`src/rtl/sad_min_tracker_if.sv`:
```
// Handshake and result bus between the SAD stream source and the minimum tracker.
interface sad_min_tracker_if #(
    parameter int unsigned SAD_W = 32
);
    logic             Start;
    logic [SAD_W-1:0] SadIn;
    logic             SadValid;
    logic             SadReady;
    logic             Busy;
    logic             Done;
    logic [31:0]      xCoord;
    logic [31:0]      yCoord;
    logic [31:0]      sad;

    modport master (
        output Start, SadIn, SadValid,
        input  SadReady, Busy, Done, xCoord, yCoord, sad
    );

    modport slave (
        input  Start, SadIn, SadValid,
        output SadReady, Busy, Done, xCoord, yCoord, sad
    );
endinterface

```
`src/rtl/sad_min_tracker.sv`:
```
// Tracks the minimum SAD over a raster scan of candidate positions and
// publishes the best-match coordinates when the scan completes.
module sad_min_tracker #(
    parameter int unsigned FRAME_W    = 64,
    parameter int unsigned FRAME_H    = 64,
    parameter int unsigned WIN_W      = 4,
    parameter int unsigned WIN_H      = 4,
    parameter int unsigned SAD_W      = 32,
    parameter bit          EARLY_EXIT = 1'b0
) (
    input  logic                 Clk,
    input  logic                 Rst,
    sad_min_tracker_if.slave     bus
);

    localparam int unsigned XMAX = FRAME_W - WIN_W;
    localparam int unsigned YMAX = FRAME_H - WIN_H;
    localparam int unsigned XW   = (XMAX > 0) ? $clog2(XMAX + 1) : 1;
    localparam int unsigned YW   = (YMAX > 0) ? $clog2(YMAX + 1) : 1;

    typedef enum logic [1:0] {
        S_IDLE = 2'd0,
        S_SCAN = 2'd1,
        S_DONE = 2'd2
    } state_t;

    state_t           r_state;
    logic [XW-1:0]    r_x;
    logic [YW-1:0]    r_y;
    logic [XW-1:0]    r_best_x;
    logic [YW-1:0]    r_best_y;
    logic [SAD_W-1:0] r_best_sad;
    logic             r_ready;
    logic             r_busy;
    logic             r_done;
    logic [31:0]      r_x_out;
    logic [31:0]      r_y_out;
    logic [31:0]      r_sad_out;

    logic             w_accept;
    logic             w_take;
    logic             w_exit;
    logic             w_last;
    logic [XW-1:0]    w_nb_x;
    logic [YW-1:0]    w_nb_y;
    logic [SAD_W-1:0] w_nb_sad;

    // Candidate best after folding in the current sample; ties keep the earlier position.
    always_comb begin
        w_accept = bus.SadValid && r_ready;
        w_exit   = EARLY_EXIT && (bus.SadIn == '0);
        w_take   = (bus.SadIn < r_best_sad) || w_exit;
        w_last   = (r_x == XW'(XMAX)) && (r_y == YW'(YMAX));
        w_nb_x   = w_take ? r_x        : r_best_x;
        w_nb_y   = w_take ? r_y        : r_best_y;
        w_nb_sad = w_take ? bus.SadIn  : r_best_sad;
    end

    always_ff @(posedge Clk or negedge Rst) begin
        if (!Rst) begin
            r_state    <= S_IDLE;
            r_x        <= '0;
            r_y        <= '0;
            r_best_x   <= '0;
            r_best_y   <= '0;
            r_best_sad <= '0;
            r_ready    <= 1'b0;
            r_busy     <= 1'b0;
            r_done     <= 1'b0;
            r_x_out    <= '0;
            r_y_out    <= '0;
            r_sad_out  <= '0;
        end else begin
            case (r_state)
                S_IDLE, S_DONE: begin
                    if (bus.Start) begin
                        r_state    <= S_SCAN;
                        r_x        <= '0;
                        r_y        <= '0;
                        r_best_x   <= '0;
                        r_best_y   <= '0;
                        r_best_sad <= '1;
                        r_ready    <= 1'b1;
                        r_busy     <= 1'b1;
                        r_done     <= 1'b0;
                    end
                end
                S_SCAN: begin
                    if (w_accept) begin
                        r_best_x   <= w_nb_x;
                        r_best_y   <= w_nb_y;
                        r_best_sad <= w_nb_sad;
                        if (w_last || w_exit) begin
                            r_state   <= S_DONE;
                            r_ready   <= 1'b0;
                            r_busy    <= 1'b0;
                            r_done    <= 1'b1;
                            r_x_out   <= 32'(w_nb_x);
                            r_y_out   <= 32'(w_nb_y);
                            r_sad_out <= 32'(w_nb_sad);
                        end else if (r_x == XW'(XMAX)) begin
                            r_x <= '0;
                            r_y <= r_y + YW'(1);
                        end else begin
                            r_x <= r_x + XW'(1);
                        end
                    end
                end
                default: begin
                    r_state <= S_IDLE;
                    r_ready <= 1'b0;
                    r_busy  <= 1'b0;
                end
            endcase
        end
    end

    assign bus.SadReady = r_ready;
    assign bus.Busy     = r_busy;
    assign bus.Done     = r_done;
    assign bus.xCoord   = r_x_out;
    assign bus.yCoord   = r_y_out;
    assign bus.sad      = r_sad_out;

endmodule

```
`src/flat_wrapper.sv`:
```
// flat-port wrapper written by rule: the top's interface ports become plain ports
module sad_min_tracker_flat 
#(
    parameter int unsigned FRAME_W    = 64,
    parameter int unsigned FRAME_H    = 64,
    parameter int unsigned WIN_W      = 4,
    parameter int unsigned WIN_H      = 4,
    parameter int unsigned SAD_W      = 32,
    parameter bit          EARLY_EXIT = 1'b0
)
  (Clk, Rst, bus_Start, bus_SadIn, bus_SadValid, bus_SadReady, bus_Busy, bus_Done, bus_xCoord, bus_yCoord, bus_sad);
  sad_min_tracker_if #(.SAD_W(SAD_W)) bus_i ();
  input  logic Clk;
  input  logic Rst;
  input wire logic [$bits(bus_i.Start)-1:0] bus_Start;
  input wire logic [$bits(bus_i.SadIn)-1:0] bus_SadIn;
  input wire logic [$bits(bus_i.SadValid)-1:0] bus_SadValid;
  output wire logic [$bits(bus_i.SadReady)-1:0] bus_SadReady;
  output wire logic [$bits(bus_i.Busy)-1:0] bus_Busy;
  output wire logic [$bits(bus_i.Done)-1:0] bus_Done;
  output wire logic [$bits(bus_i.xCoord)-1:0] bus_xCoord;
  output wire logic [$bits(bus_i.yCoord)-1:0] bus_yCoord;
  output wire logic [$bits(bus_i.sad)-1:0] bus_sad;
  assign bus_i.Start = bus_Start;
  assign bus_i.SadIn = bus_SadIn;
  assign bus_i.SadValid = bus_SadValid;
  assign bus_SadReady = bus_i.SadReady;
  assign bus_Busy = bus_i.Busy;
  assign bus_Done = bus_i.Done;
  assign bus_xCoord = bus_i.xCoord;
  assign bus_yCoord = bus_i.yCoord;
  assign bus_sad = bus_i.sad;
  sad_min_tracker #(.FRAME_W(FRAME_W), .FRAME_H(FRAME_H), .WIN_W(WIN_W), .WIN_H(WIN_H), .SAD_W(SAD_W), .EARLY_EXIT(EARLY_EXIT)) u_core (.Clk(Clk), .Rst(Rst), .bus(bus_i));
endmodule
```
`config.mk`:
```
export PLATFORM = ihp-sg13g2
export DESIGN_NAME = sad_min_tracker_flat
export DESIGN_NICKNAME = d
export VERILOG_FILES = /design/src/rtl/sad_min_tracker_if.sv /design/src/rtl/sad_min_tracker.sv /design/src/flat_wrapper.sv
export SDC_FILE = /design/constraint.sdc
export NUM_CORES = 1
export LEC_CHECK = 0
export BUFFER_PORTS_ARGS = -buffer_cell sg13g2_buf_2
export CAP_MARGIN = 20
export CORE_MARGIN = 17
export CORE_UTILIZATION = 45
export CTS_BUF_LIST = sg13g2_buf_8
export CTS_CLUSTER_SIZE = 7
export DETAILED_ROUTE_END_ITERATION = 10
export GPL_ROUTABILITY_DRIVEN = 0
export MAX_ROUTING_LAYER = Metal4
export PLACE_DENSITY = 0.73
export SLEW_MARGIN = 0
export SYNTH_ARGS = -nofsm -noshare
export SYNTH_HDL_FRONTEND = slang
export SYNTH_SLANG_ARGS = --single-unit
```
`constraint.sdc`:
```
create_clock -name Clk -period 2.3 [get_ports Clk]
set_clock_uncertainty 0.1 [all_clocks]
set_input_delay 0.345 -clock Clk [delete_from_list [all_inputs] [get_ports Clk]]
set_output_delay 0.345 -clock Clk [all_outputs]
set_load 0.1 [all_outputs]
```
# --- Yosys cells after proc, flatten, opt, wreduce, memory -nomap -nowiden ---
# Index checks and enable logic that the tools add are counted.
word_totals:
  ff_bits: 104
  inputBits: 36
classes:
  add_sub_neg: 2
  magnitude_cmp: 1
  eq_ne: 9
  n_mux: 31
  reduce_logical: 11
ops:
  columns: ["op", "count"]
  rows:
  - ["$mux W32", 3]
  - ["$mux W6", 11]
  - ["$pmux W32 S2", 1]
  - ["$pmux W6 S2", 4]
  - ["$lt A32 B32 Y1", 1]
  - ["$add A6 B1 Y6 const B", 2]
  - ["$eq A6 B6 Y1 const B", 2]
  - ["$reduce_and A3 Y1", 3]
  - ["$reduce_and A4 Y1", 2]
  - ["$mux W1", 6]
  - ["$mux W2", 3]
  - ["$ne A2 B1 Y1 const B", 3]
  - ["$reduce_and A5 Y1", 1]
  - ["$ne A2 B2 Y1 const B", 2]
  - ["$pmux W1 S2", 2]
  - ["$pmux W2 S2", 1]
  - ["$eq A2 B1 Y1 const B", 1]
  - ["$eq A2 B2 Y1 const B", 1]
  - ["$logic_and A1 B1 Y1", 2]
  - ["$logic_not A2 Y1", 1]
  - ["$reduce_bool A2 Y1", 1]
  - ["$reduce_or A2 Y1", 1]

# --- Depth between registers and ports, before layout ---
# Gate-level depths: netlist of run 1.
depth:
  depth_word: 5
  ltp_mapped: 10

# --- Least setup slack after synthesis of run 1 ---
# No wires, ideal clock.
synth_path:
  path_type: "input-to-reg"
  from: "input bus_SadIn[27]"
  to: "register u_core.r_best_y[0]"
  setup_time_ns: 0.122
  arrival_time_ns: 1.560
  required_time_ns: 2.078
  path_slack_ns: 0.518
  path_stages: 10
  path_cell_list: "xnor2_1 > nand4_1 > nor3_2 > nand4_1 > a221oi_1 > nor4_2 > o21ai_1 > buf_4 > buf_8 > mux2_1"
synth_between:
  elab_chain_cells: 4
synth_rtl:
  columns: ["element", "line_no", "rtl"]
  rows:
  - ["start: declaration", "flat_wrapper.sv:16", "input wire logic [$bits(bus_i.SadIn)-1:0] bus_SadIn;"]
  - ["$lt A32 B32 Y1", "sad_min_tracker.sv:52", "w_take = (bus.SadIn < r_best_sad) || w_exit;"]
  - ["$mux W6", "sad_min_tracker.sv:55", "w_nb_y = w_take ? r_y : r_best_y;"]
  - ["$mux W6", "sad_min_tracker.sv:89", "if (w_accept) begin"]
  - ["$pmux W6 S2", "sad_min_tracker.sv:74", "case (r_state)"]
  - ["end signal: assignment", "sad_min_tracker.sv:91", "r_best_y <= w_nb_y;"]
  - ["end: declaration", "sad_min_tracker.sv:31", "logic [YW-1:0] r_best_y;"]
# Every way passes these cells. The select of a mux whose other input is x is not followed.
# A chain may end at the register's enable or synchronous reset.

# --- Worst setup path in the final report of run 1 ---
layout_path:
  from: "register u_core.r_best_sad[27]"
  to: "register u_core.r_best_sad[0]"
layout_between:
  elab_chain_cells: 4
layout_rtl:
  columns: ["element", "line_no", "rtl"]
  rows:
  - ["start: declaration", "sad_min_tracker.sv:32", "logic [SAD_W-1:0] r_best_sad;"]
  - ["start signal: assignment", "sad_min_tracker.sv:92", "r_best_sad <= w_nb_sad;"]
  - ["$lt A32 B32 Y1", "sad_min_tracker.sv:52", null]
  - ["$mux W32", "sad_min_tracker.sv:56", "w_nb_sad = w_take ? bus.SadIn : r_best_sad;"]
  - ["$mux W32", "sad_min_tracker.sv:89", null]
  - ["$pmux W32 S2", "sad_min_tracker.sv:74", null]
# Every way passes these cells. The select of a mux whose other input is x is not followed.

==> impl_metrics.tcl, run 1 <==
set metrics [dict create \
    tritoncts_clock_tree "done" \
    worst_setup_hold_path_clk_slew_ns 0.03 \
    worst_slack_ns 0.137 \
    worst_slew_pin_tran_ns 0.339 \
    yosys.cell_count.top_type "dfrbpq_1" \
    grt_util_all_layers 0.108 \
    cts_hold_buffers 0 \
    firstDrtPassIters 4 \
    fp.coreArea_mm2 0.0231 \
    grt_start_max_net_pins 17 \
    critical_path_startpoint_category "flip-flop" \
    static-leakage-power_nw 752 \
    crit_path_cell_trace "xnor2_1 > nand4_1 > nor3_2 > nand4_1 > a221oi_1 > nor4_2 > o21ai_1 > buf_2 > buf_2 > mux2_1" \
    timing_max_transition_violations_final 0 \
    placement.setup.worst_slack_ns -0.0342 \
    vdd_drop_max_v 0.00715 \
    antennaDiodeCount 0 \
    die_w_um 187 \
    ranking_of_synthesized_cells_by_instance_count "dfrbpq_1 (103), buf_1 (85), o21ai_1 (65)" \
    totalNegativeSetupSlack_ns 0 \
    cts_inserted_buffers 17 \
    floorplan.die.height_um 187 \
    cts_resized 0 \
    wire_length_of_the_first_global_routing_pass_um 32600 \
    worst-setup-path-type "flip-flop to flip-flop" \
    synth.yosys.seq_area_share 0.477 \
    ys.warnings.count 1 \
    design.die.area_mm2 0.0351 \
    post_route_cells_drive_above_1_share 0.139 \
    cp.arrival_ns 2.18 \
    layout_worst_path_cycle_share 0.941 \
    final_antenna_net_count 0 \
    critical_path.slowest_cell "dfrbpq_1" \
    synth_cells 689 \
    fanout_violations 1 \
    syn_area_mm2 0.0106 \
    worst-r2r-setup-slack_ns 0.14 \
    failed_checks "max-fanout violations" \
    yosys.cell_types.count 30 \
    finalSetupViolations 0 \
    ctsRootBufferMaster "buf_8" \
    status "finished with violations" \
    antenna_found_initial 0 \
    wl_per_cell_um 24.8 \
    avgViaCountPerCell 5.76 \
    placementRows 40 \
    max_freq_mhz 462 \
    drc_errors 0 \
    syn_avg_cell_area_um2 15.4 \
    post_synth_main_area_contributors "dfrbpq_1 (48%), mux2_1 (7.7%), buf_1 (5.8%)" \
    postLayoutCoreUtil 0.517 \
    hpwlAfterDp_um 15800 \
    postPlaceCellArea_mm2 0.0115 \
    dr_total_vias 4734 \
    synth_largest_type_area_fraction 0.477 \
    rsz_0062_raised_after_global_routing "false" \
    ys.flop_type "dfrbpq_1" \
    power_per_cell_area_mw_per_mm2 497 \
    flow.area_growth_from_synthesis_pct 12.6 \
    layout.filler_cells 1362 \
    worstHoldPathType "input pin to flip-flop" \
    wirelength_um 20400 \
    worst_path_largest_cell_delay_ns 0.23 \
    timing.critical_path.fanout_max 8 \
    clock_tree.htree_level_count 4 \
    clock_sink_count 103 \
    multi_input_area_mm2 0.00441 \
    floorplan.initialDensity 0.459 \
    hold_viol_final 0 \
    area_used_by_sequential_logic_in_the_layout_mm2 0.00505 \
    synth_top_cell_by_area "dfrbpq_1" \
    num_tap_cells 0 \
    ios 135 \
    gr-total-overflow 0 \
    design_area_mm2 0.0119 \
    required_ns 2.31 \
    ys_seq_elements 103 \
    worst_setup_path_end_kind "flip-flop" \
    port_buffers 82 \
    timing.final.crit_period_ns 2.16 \
    drtIter0Drc 200 \
    slew_headroom 0.865 \
    cts_buffer_depth 2 \
    clk_latency_ns 0.23 \
    net_total_in_the_final_layout 851 \
    vias_in_the_first_global_route 4984 \
    max_cap_violations 0 \
]
==> worst max-delay path: cells and delay by family (launching register included) <==
kind                      cells  cell delay (ns)
and+or+nand+nor               4             0.69
muxes                         1             0.19
xor gates and xnor gates      1             0.11
buffers and inverters         2             0.35
DFF                           1             0.23
AOI/OAI and AO/OA             2             0.37
==> power breakdown <==
group	internal, mW	switching, mW
clock	0.551	0.448
sequential	2.88	0.228
combinational	0.809	1.01
==> worst paths after layout <==
| kind | from | end | cells after the start |
|---|---|---|---|
| worst min-delay path | bus_Start | u_core.r_state[1] | 2 |
| min in group asynchronous | Rst | u_core.r_best_x[2] | 1 |
| worst min register to register | u_core.bus.yCoord[1] | u_core.bus.yCoord[1] | 2 |
| max in group asynchronous | Rst | u_core.r_best_sad[10] | 4 |
| worst max-delay path | u_core.r_best_sad[27] | u_core.r_best_sad[0] | 10 |
| worst max register to register | u_core.r_best_sad[27] | u_core.r_best_sad[0] | 10 |
==> per-stage QoR <==
stage / hold WS [ns] / power [mW] / std cells
5_1_grt: 0.175 / 6.24 / 822
2_1_floorplan: 0.171 / 4.56 / 740
6_report: 0.177 / 5.93 / 822
4_1_cts: 0.165 / 5.95 / 821
3_3_place_gp: 0.179 / 4.89 / 795
3_5_place_dp: 0.180 / 4.93 / 795
==> layout by cell type (no fill, tap or decap) <==
cell type  count
nor4_2         2
nor3_2         1
a21o_1         2
mux2_1        45
buf_4          2
dfrbpq_1     103
buf_1         60
a22oi_1       43
xnor2_1        6
nand4_1        8
nor2_1        33
nand2_1       39
o21ai_1       65
a221oi_1       5
and4_1         2
nand3_1        6
buf_2         90
inv_1         71
a21oi_2        1
a21oi_1       50
buf_8         18
tielo         52
xor2_1         8
and2_1        19
nor4_1         2
and3_1         1
or4_1          1
nand2b_1      43
nor3_1         3
nor2b_1       41
==> layout make-up <==
type,instances,area share
Timing Repair Buffer,153,0.109
Tie cell,52,0.0317
Clock buffer,17,0.0336
Clock inverter,9,0.00411
Sequential cell,103,0.423
Multi-Input combinational cell,426,0.370
Inverter,62,0.0283
==> logic make-up after synthesis <==
group,synth area share
muxes,0.0771
other,0.000686
and+or+nand+nor,0.167
buffers and inverters,0.106
DFF,0.477
AOI/OAI and AO/OA,0.153
xor gates and xnor gates,0.0192
==> flip-flops by register name, indices dropped and copies added (netlist names), 2 cells and up <==
signal	cells
u_core.r_state	2
u_core.r_y	6
u_core.r_best_sad	32
u_core.r_x	6
u_core.bus.sad	32
u_core.r_best_y	6
u_core.bus.yCoord	6
u_core.bus.xCoord	6
u_core.r_best_x	6
==> repair_timing <==
| action | CTS | global route |
|---|---|---|
| endpoints found under the hold margin | 0 | 0 |
| setup endpoints to repair | 0 | 16 |
| setup buffers | 0 | 1 |
==> metal layers <==
metal,track usage,wire [µm]
Metal5,-,0
Metal3,0.122,8870
Metal4,0,166
Metal2,0.199,11400
Note: power is estimated with default switching activity, not from simulation.
==> run 2, diff against run 1 <==
CORE_ASPECT_RATIO = 1.4   (was default)
==> run 2 against run 1 <==
Against the previous run:
- the run still ends with max-fanout violations unresolved
- sequential share of layout area about the same
- clock power about the same
- design area increased by 0.11%
- global-route usage increased by 0.57 points
- sequential power about the same
- routed wire length increased by 5.1%
- count of clock-buffer cells in the layout unchanged
- worst hold slack got worse by 0.013 ns
- first-iteration DRC count increased by 25%
- fmax increased by 4.0%
- final cell count increased by 0.36%
- largest power group unchanged
==> impl_metrics.tcl, run 2 (synthesized netlist as in run 1, its figures left out) <==
set metrics [dict create \
    layout_commonest_cell "dfrbpq_1" \
    die_w_um 164 \
    design_area_mm2 0.0119 \
    flow.area_growth_from_synthesis_pct 12.7 \
    firstDrtPassIters 4 \
    post_layout_nonfiller_instances 825 \
    required_ns 2.30 \
    avgViaCountPerCell 6.00 \
    route.layer.metal2.wl_um 11800 \
    worst_setup_path_end_kind "flip-flop" \
    finalSetupViolations 0 \
    worst-r2r-cell-count 11 \
    final_antenna_net_count 0 \
    placed_cells 798 \
    status "finished with violations" \
    hold_viol_final 0 \
    timing.critical_path.fanout_max 8 \
    metal4_length_um 678 \
    placementRows 47 \
    ios 135 \
    worst-setup-path-type "flip-flop to flip-flop" \
    wire_length_of_the_first_global_routing_pass_um 33000 \
    failed_checks "max-fanout violations" \
    timing_max_transition_violations_final 0 \
    part_of_the_power_in_registers 0.524 \
    fanout_violations 1 \
    net_total_in_the_final_layout 854 \
    route.metal3.wl_um 8990 \
    worstReg2RegStart "u_core.r_best_sad[27]" \
    postLayoutCoreUtil 0.520 \
    port_buffers 82 \
    drtIter0Drc 250 \
    tritoncts_clock_tree "done" \
    fp.coreArea_mm2 0.0229 \
    worst_slew_pin_tran_ns 0.357 \
    layout.filler_cells 1339 \
    critical_path_startpoint_category "flip-flop" \
    wirelength_um 21500 \
    power_per_cell_area_mw_per_mm2 498 \
    antenna_found_initial 0 \
    drc_errors 0 \
    power_report.internal_total_mw 4.23 \
    dr_total_vias 4947 \
    layout_common_cells "dfrbpq_1 (103), buf_2 (90), inv_1 (71), o21ai_1 (65), buf_1 (63)" \
    whs_ns 0.165 \
    antennaDiodeCount 0 \
    design.die.area_mm2 0.0353 \
    post_route_cells_drive_above_1_share 0.138 \
    floorplan.initialDensity 0.462 \
    postPlaceCellArea_mm2 0.0115 \
    clock_sink_count 103 \
    gr-total-overflow 0 \
    timing.final.crit_period_ns 2.08 \
    clock_tree.htree_level_count 4 \
    wl_per_cell_um 26.0 \
    num_tap_cells 0 \
    worstHoldPathType "input pin to flip-flop" \
    min-delay-start "bus_Start" \
    max_cap_violations 0 \
    hpwlAfterDp_um 17000 \
    p_clk_frac 0.167 \
    layout_worst_path_cycle_share 0.904 \
    vias_in_the_first_global_route 5043 \
    cts_hold_buffers 0 \
    p_comb_frac 0.309 \
    hold_path_depth 2 \
    clk_latency_ns 0.23 \
    static-leakage-power_nw 745 \
    cts_buffer_depth 2 \
    ctsRootBufferMaster "buf_8" \
    worst_setup_hold_path_clk_slew_ns 0.03 \
    vdd_drop_max_v 0.00594 \
    critical_path_sink "u_core.bus.sad[1]" \
    slew_headroom 0.858 \
    p_sw_frac 0.288 \
    worst-r2r-setup-slack_ns 0.22 \
    netSwitchingPower_mw 1.71 \
    grt_util_all_layers 0.114 \
    cp.arrival_ns 2.08 \
    critical_path.reg2reg.endpoint "u_core.bus.sad[1]" \
    floorplan.die.height_um 215 \
    max_freq_mhz 481 \
    cts_inserted_buffers 17 \
    crit_start "u_core.r_best_sad[27]" \
    grt_start_max_net_pins 17 \
]
## run 2: final cells by class
type | count | area (µm²) | share of cell area
tie cells | 52 | 377 | 0.0316
inverters | 62 | 337 | 0.0283
multi-input cells | 426 | 4410 | 0.369
repair buffers | 156 | 1320 | 0.110
clock buffers | 17 | 401 | 0.0336
flip-flops and latches | 103 | 5050 | 0.423
clock inverters | 9 | 49.0 | 0.00410
## run 2: critical path: stages (launching register included)
cell and delay, ns:
dfrbpq_1 0.23, xnor2_1 0.11, nand4_1 0.19, nor3_2 0.15
nand4_1 0.13, a221oi_1 0.20, buf_1 0.13, or4_1 0.11
buf_1 0.18, buf_1 0.22, a21oi_1 0.10, a22oi_1 0.10
## run 2: per-stage QoR
stage	setup slack [ns]	total power, mW	TNS, ns
finish	0.220	5.95	0
global route	-0.00953	6.24	-0.0100
CTS	0.215	5.95	0
detailed placement	0.0198	4.95	0
global placement	0.122	4.88	0
floorplan	0.518	4.56	0
## run 2: how the worst min path moves through the flow
stage	endpoint	slack, ns
final	u_core.r_state[1]	0.16
after global routing	u_core.r_state[1]	0.14
after CTS	u_core.r_state[1]	0.15
after detailed placement	u_core.bus.xCoord[0]	0.18
after global placement	u_core.bus.yCoord[0]	0.18
after floorplan	u_core.bus.xCoord[0]	0.17
## run 2: layer usage
layer / share of wire / global-route usage
Metal2: 0.55 / 0.223
Metal3: 0.42 / 0.118
Metal4: 0.032 / 0.000645
Metal5: 0 / -
## run 2: timing repair
item / 4_1_cts / 5_1_grt
setup buffers: 0 / 1
endpoints found under the setup margin: 0 / 8
gates resized for setup: 0 / 1
## run 2: power groups by stage
stage	combinational, mW	clock [mW]	sequential (mW)
finish	1.84	0.996	3.12
global route	2.01	1.08	3.15
CTS	1.82	1.02	3.11
detailed placement	1.81	0	3.13
global placement	1.76	0	3.11
floorplan	1.52	0	3.05
==> run 3, diff against run 2 <==
GPL_TIMING_DRIVEN = 0   (was default)
TNS_END_PERCENT = 100   (was default)
==> run 3 against run 2 <==
Against the previous run:
- the flow still finishes with violations (max-fanout violations)
- final cell count increased by 9.5%
- critical endpoint is now u_core.r_best_sad[30]
- global-route usage is 1.3 points higher
- register-to-register slack worse by 0.07 ns
- combinational power is 11% higher
- sequential cell count is the same
- total power increased by 2.9%
- count of clock-buffer cells in the layout unchanged
==> impl_metrics.tcl, run 3 (synthesized netlist as in run 1, its figures left out) <==
set metrics [dict create \
    status "finished with violations" \
    failed_checks "max-fanout violations" \
    worstHoldPathType "input pin to flip-flop" \
    timing_max_transition_violations_final 0 \
    design.die.area_mm2 0.0353 \
    clock_tree.htree_level_count 4 \
    slew_headroom 0.836 \
    avgViaCountPerCell 5.91 \
    vias_in_the_first_global_route 5288 \
    postLayoutCoreUtil 0.548 \
    wire_length_of_the_first_global_routing_pass_um 36300 \
    die_w_um 164 \
    worst_setup_path_end_kind "flip-flop" \
    static-leakage-power_nw 707 \
    worst-r2r-cell-count 12 \
    layout_commonest_cell "buf_1" \
    worst_path_largest_cell_delay_ns 0.23 \
    metal2_usage 0.248 \
    crit_family "simple AND/OR/NAND/NOR gates" \
    flow.area_growth_from_synthesis_pct 18.7 \
    vdd_drop_max_v 0.00507 \
    num_tap_cells 0 \
    worst_slew_pin_tran_ns 0.410 \
    wirelength_um 24000 \
    clk_latency_ns 0.24 \
    drc_errors 0 \
    crit_path_cell_trace "xnor2_1 > nand4_1 > nor3_2 > nand4_1 > a221oi_1 > buf_2 > nor4_2 > o21ai_1 > buf_8 > buf_8 > buf_2 > mux2_1" \
    antennaDiodeCount 0 \
    required_ns 2.32 \
    post_layout_nonfiller_instances 903 \
    fp.coreArea_mm2 0.0229 \
    critical_path_depth 12 \
    hpwlAfterDp_um 19100 \
    antenna_found_initial 0 \
    max_freq_mhz 464 \
    grt_util_all_layers 0.127 \
    layout_common_cells "buf_1 (134), dfrbpq_1 (103), buf_2 (95), inv_1 (71), o21ai_1 (65)" \
    placementRows 47 \
    hold_viol_final 0 \
    postPlaceCellArea_mm2 0.0121 \
    design_area_mm2 0.0126 \
    net_total_in_the_final_layout 932 \
    tritoncts_clock_tree "done" \
    hold_path_depth 2 \
    worst-setup-path-type "flip-flop to flip-flop" \
    groute.layer.metal4.usage 0.000904 \
    fanout_violations 1 \
    firstDrtPassIters 5 \
    max_cap_violations 0 \
    busiest_layer "Metal2" \
    cp.arrival_ns 2.17 \
    clock_sink_count 103 \
    dr_total_vias 5334 \
    cts_inserted_buffers 17 \
    drtIter0Drc 262 \
    grt_start_max_net_pins 17 \
    ios 135 \
    grt.metal3_usage 0.132 \
    p_total_mw 6.12 \
    post_route_cells_drive_above_1_share 0.134 \
    port_buffers 82 \
    gr-total-overflow 0 \
    layout_worst_path_cycle_share 0.937 \
    worst_slack_ns 0.145 \
    critical_path_startpoint_category "flip-flop" \
    ctsRootBufferMaster "buf_8" \
    wl_per_cell_um 26.5 \
    finalSetupViolations 0 \
    placement.setup.worst_slack_ns -0.272 \
    floorplan.die.height_um 215 \
    power_per_cell_area_mw_per_mm2 487 \
    final_antenna_net_count 0 \
    cts_buffer_depth 2 \
    placed_cells 873 \
    floorplan.initialDensity 0.462 \
    timing.critical_path.fanout_max 8 \
    cp.buffers_inverters 4 \
    timing.final.crit_period_ns 2.15 \
    worst_setup_hold_path_clk_slew_ns 0.03 \
    critical_path.slowest_cell "dfrbpq_1" \
    cts_hold_buffers 0 \
]
-- run 3: cell types whose count changed in the layout (fill, tap and decap cells not counted), sizes merged --
cell,before,now
buf,173,251
-- run 3: where the power goes --
group | switching, mW | internal, mW | total (mW)
sequential | 0.197 | 2.88 | 3.08
combinational | 1.15 | 0.892 | 2.04
clock | 0.448 | 0.551 | 0.999
total | 1.80 | 4.32 | 6.12
-- run 3: final timing paths --
check | start | endpoint | slack, ns
max | u_core.r_best_sad[27] | u_core.r_best_sad[30] | 0.15
min | bus_Start | u_core.r_state[1] | 0.16
max reg2reg | u_core.r_best_sad[27] | u_core.r_best_sad[30] | 0.15
min reg2reg | u_core.bus.yCoord[1] | u_core.bus.yCoord[1] | 0.19
max in group asynchronous | Rst | u_core.bus.sad[9] | 1.10
min in group asynchronous | Rst | u_core.r_best_sad[26] | 0.40
-- run 3: per-layer routing --
layer	routed length [µm]	share of wire
Metal2	13000	0.54
Metal4	968	0.040
Metal5	0	0
Metal3	9990	0.42
-- run 3: area by class of cell --
type                            instances  area [µm²]
Fill cell                            1352       10400
Sequential cell                       103        5050
Multi-Input combinational cell        426        4410
Timing Repair Buffer                  137        1150
Buffer                                 97         798
Clock buffer                           17         401
Tie cell                               52         377
Inverter                               62         337
Clock inverter                          9        49.0
-- run 3: per-stage QoR --
stage	TNS, ns	hold slack [ns]
floorplan	0	0.171
detailed placement	-9.53	0.178
finish	0	0.159
CTS	0	0.137
global placement	0	0.175
global route	-0.0484	0.136
-- run 3: timing repair --
action,CTS,global route
pin swaps,0,5
resized for setup,1,5
setup buffers,1,3
setup endpoints to repair,32,38
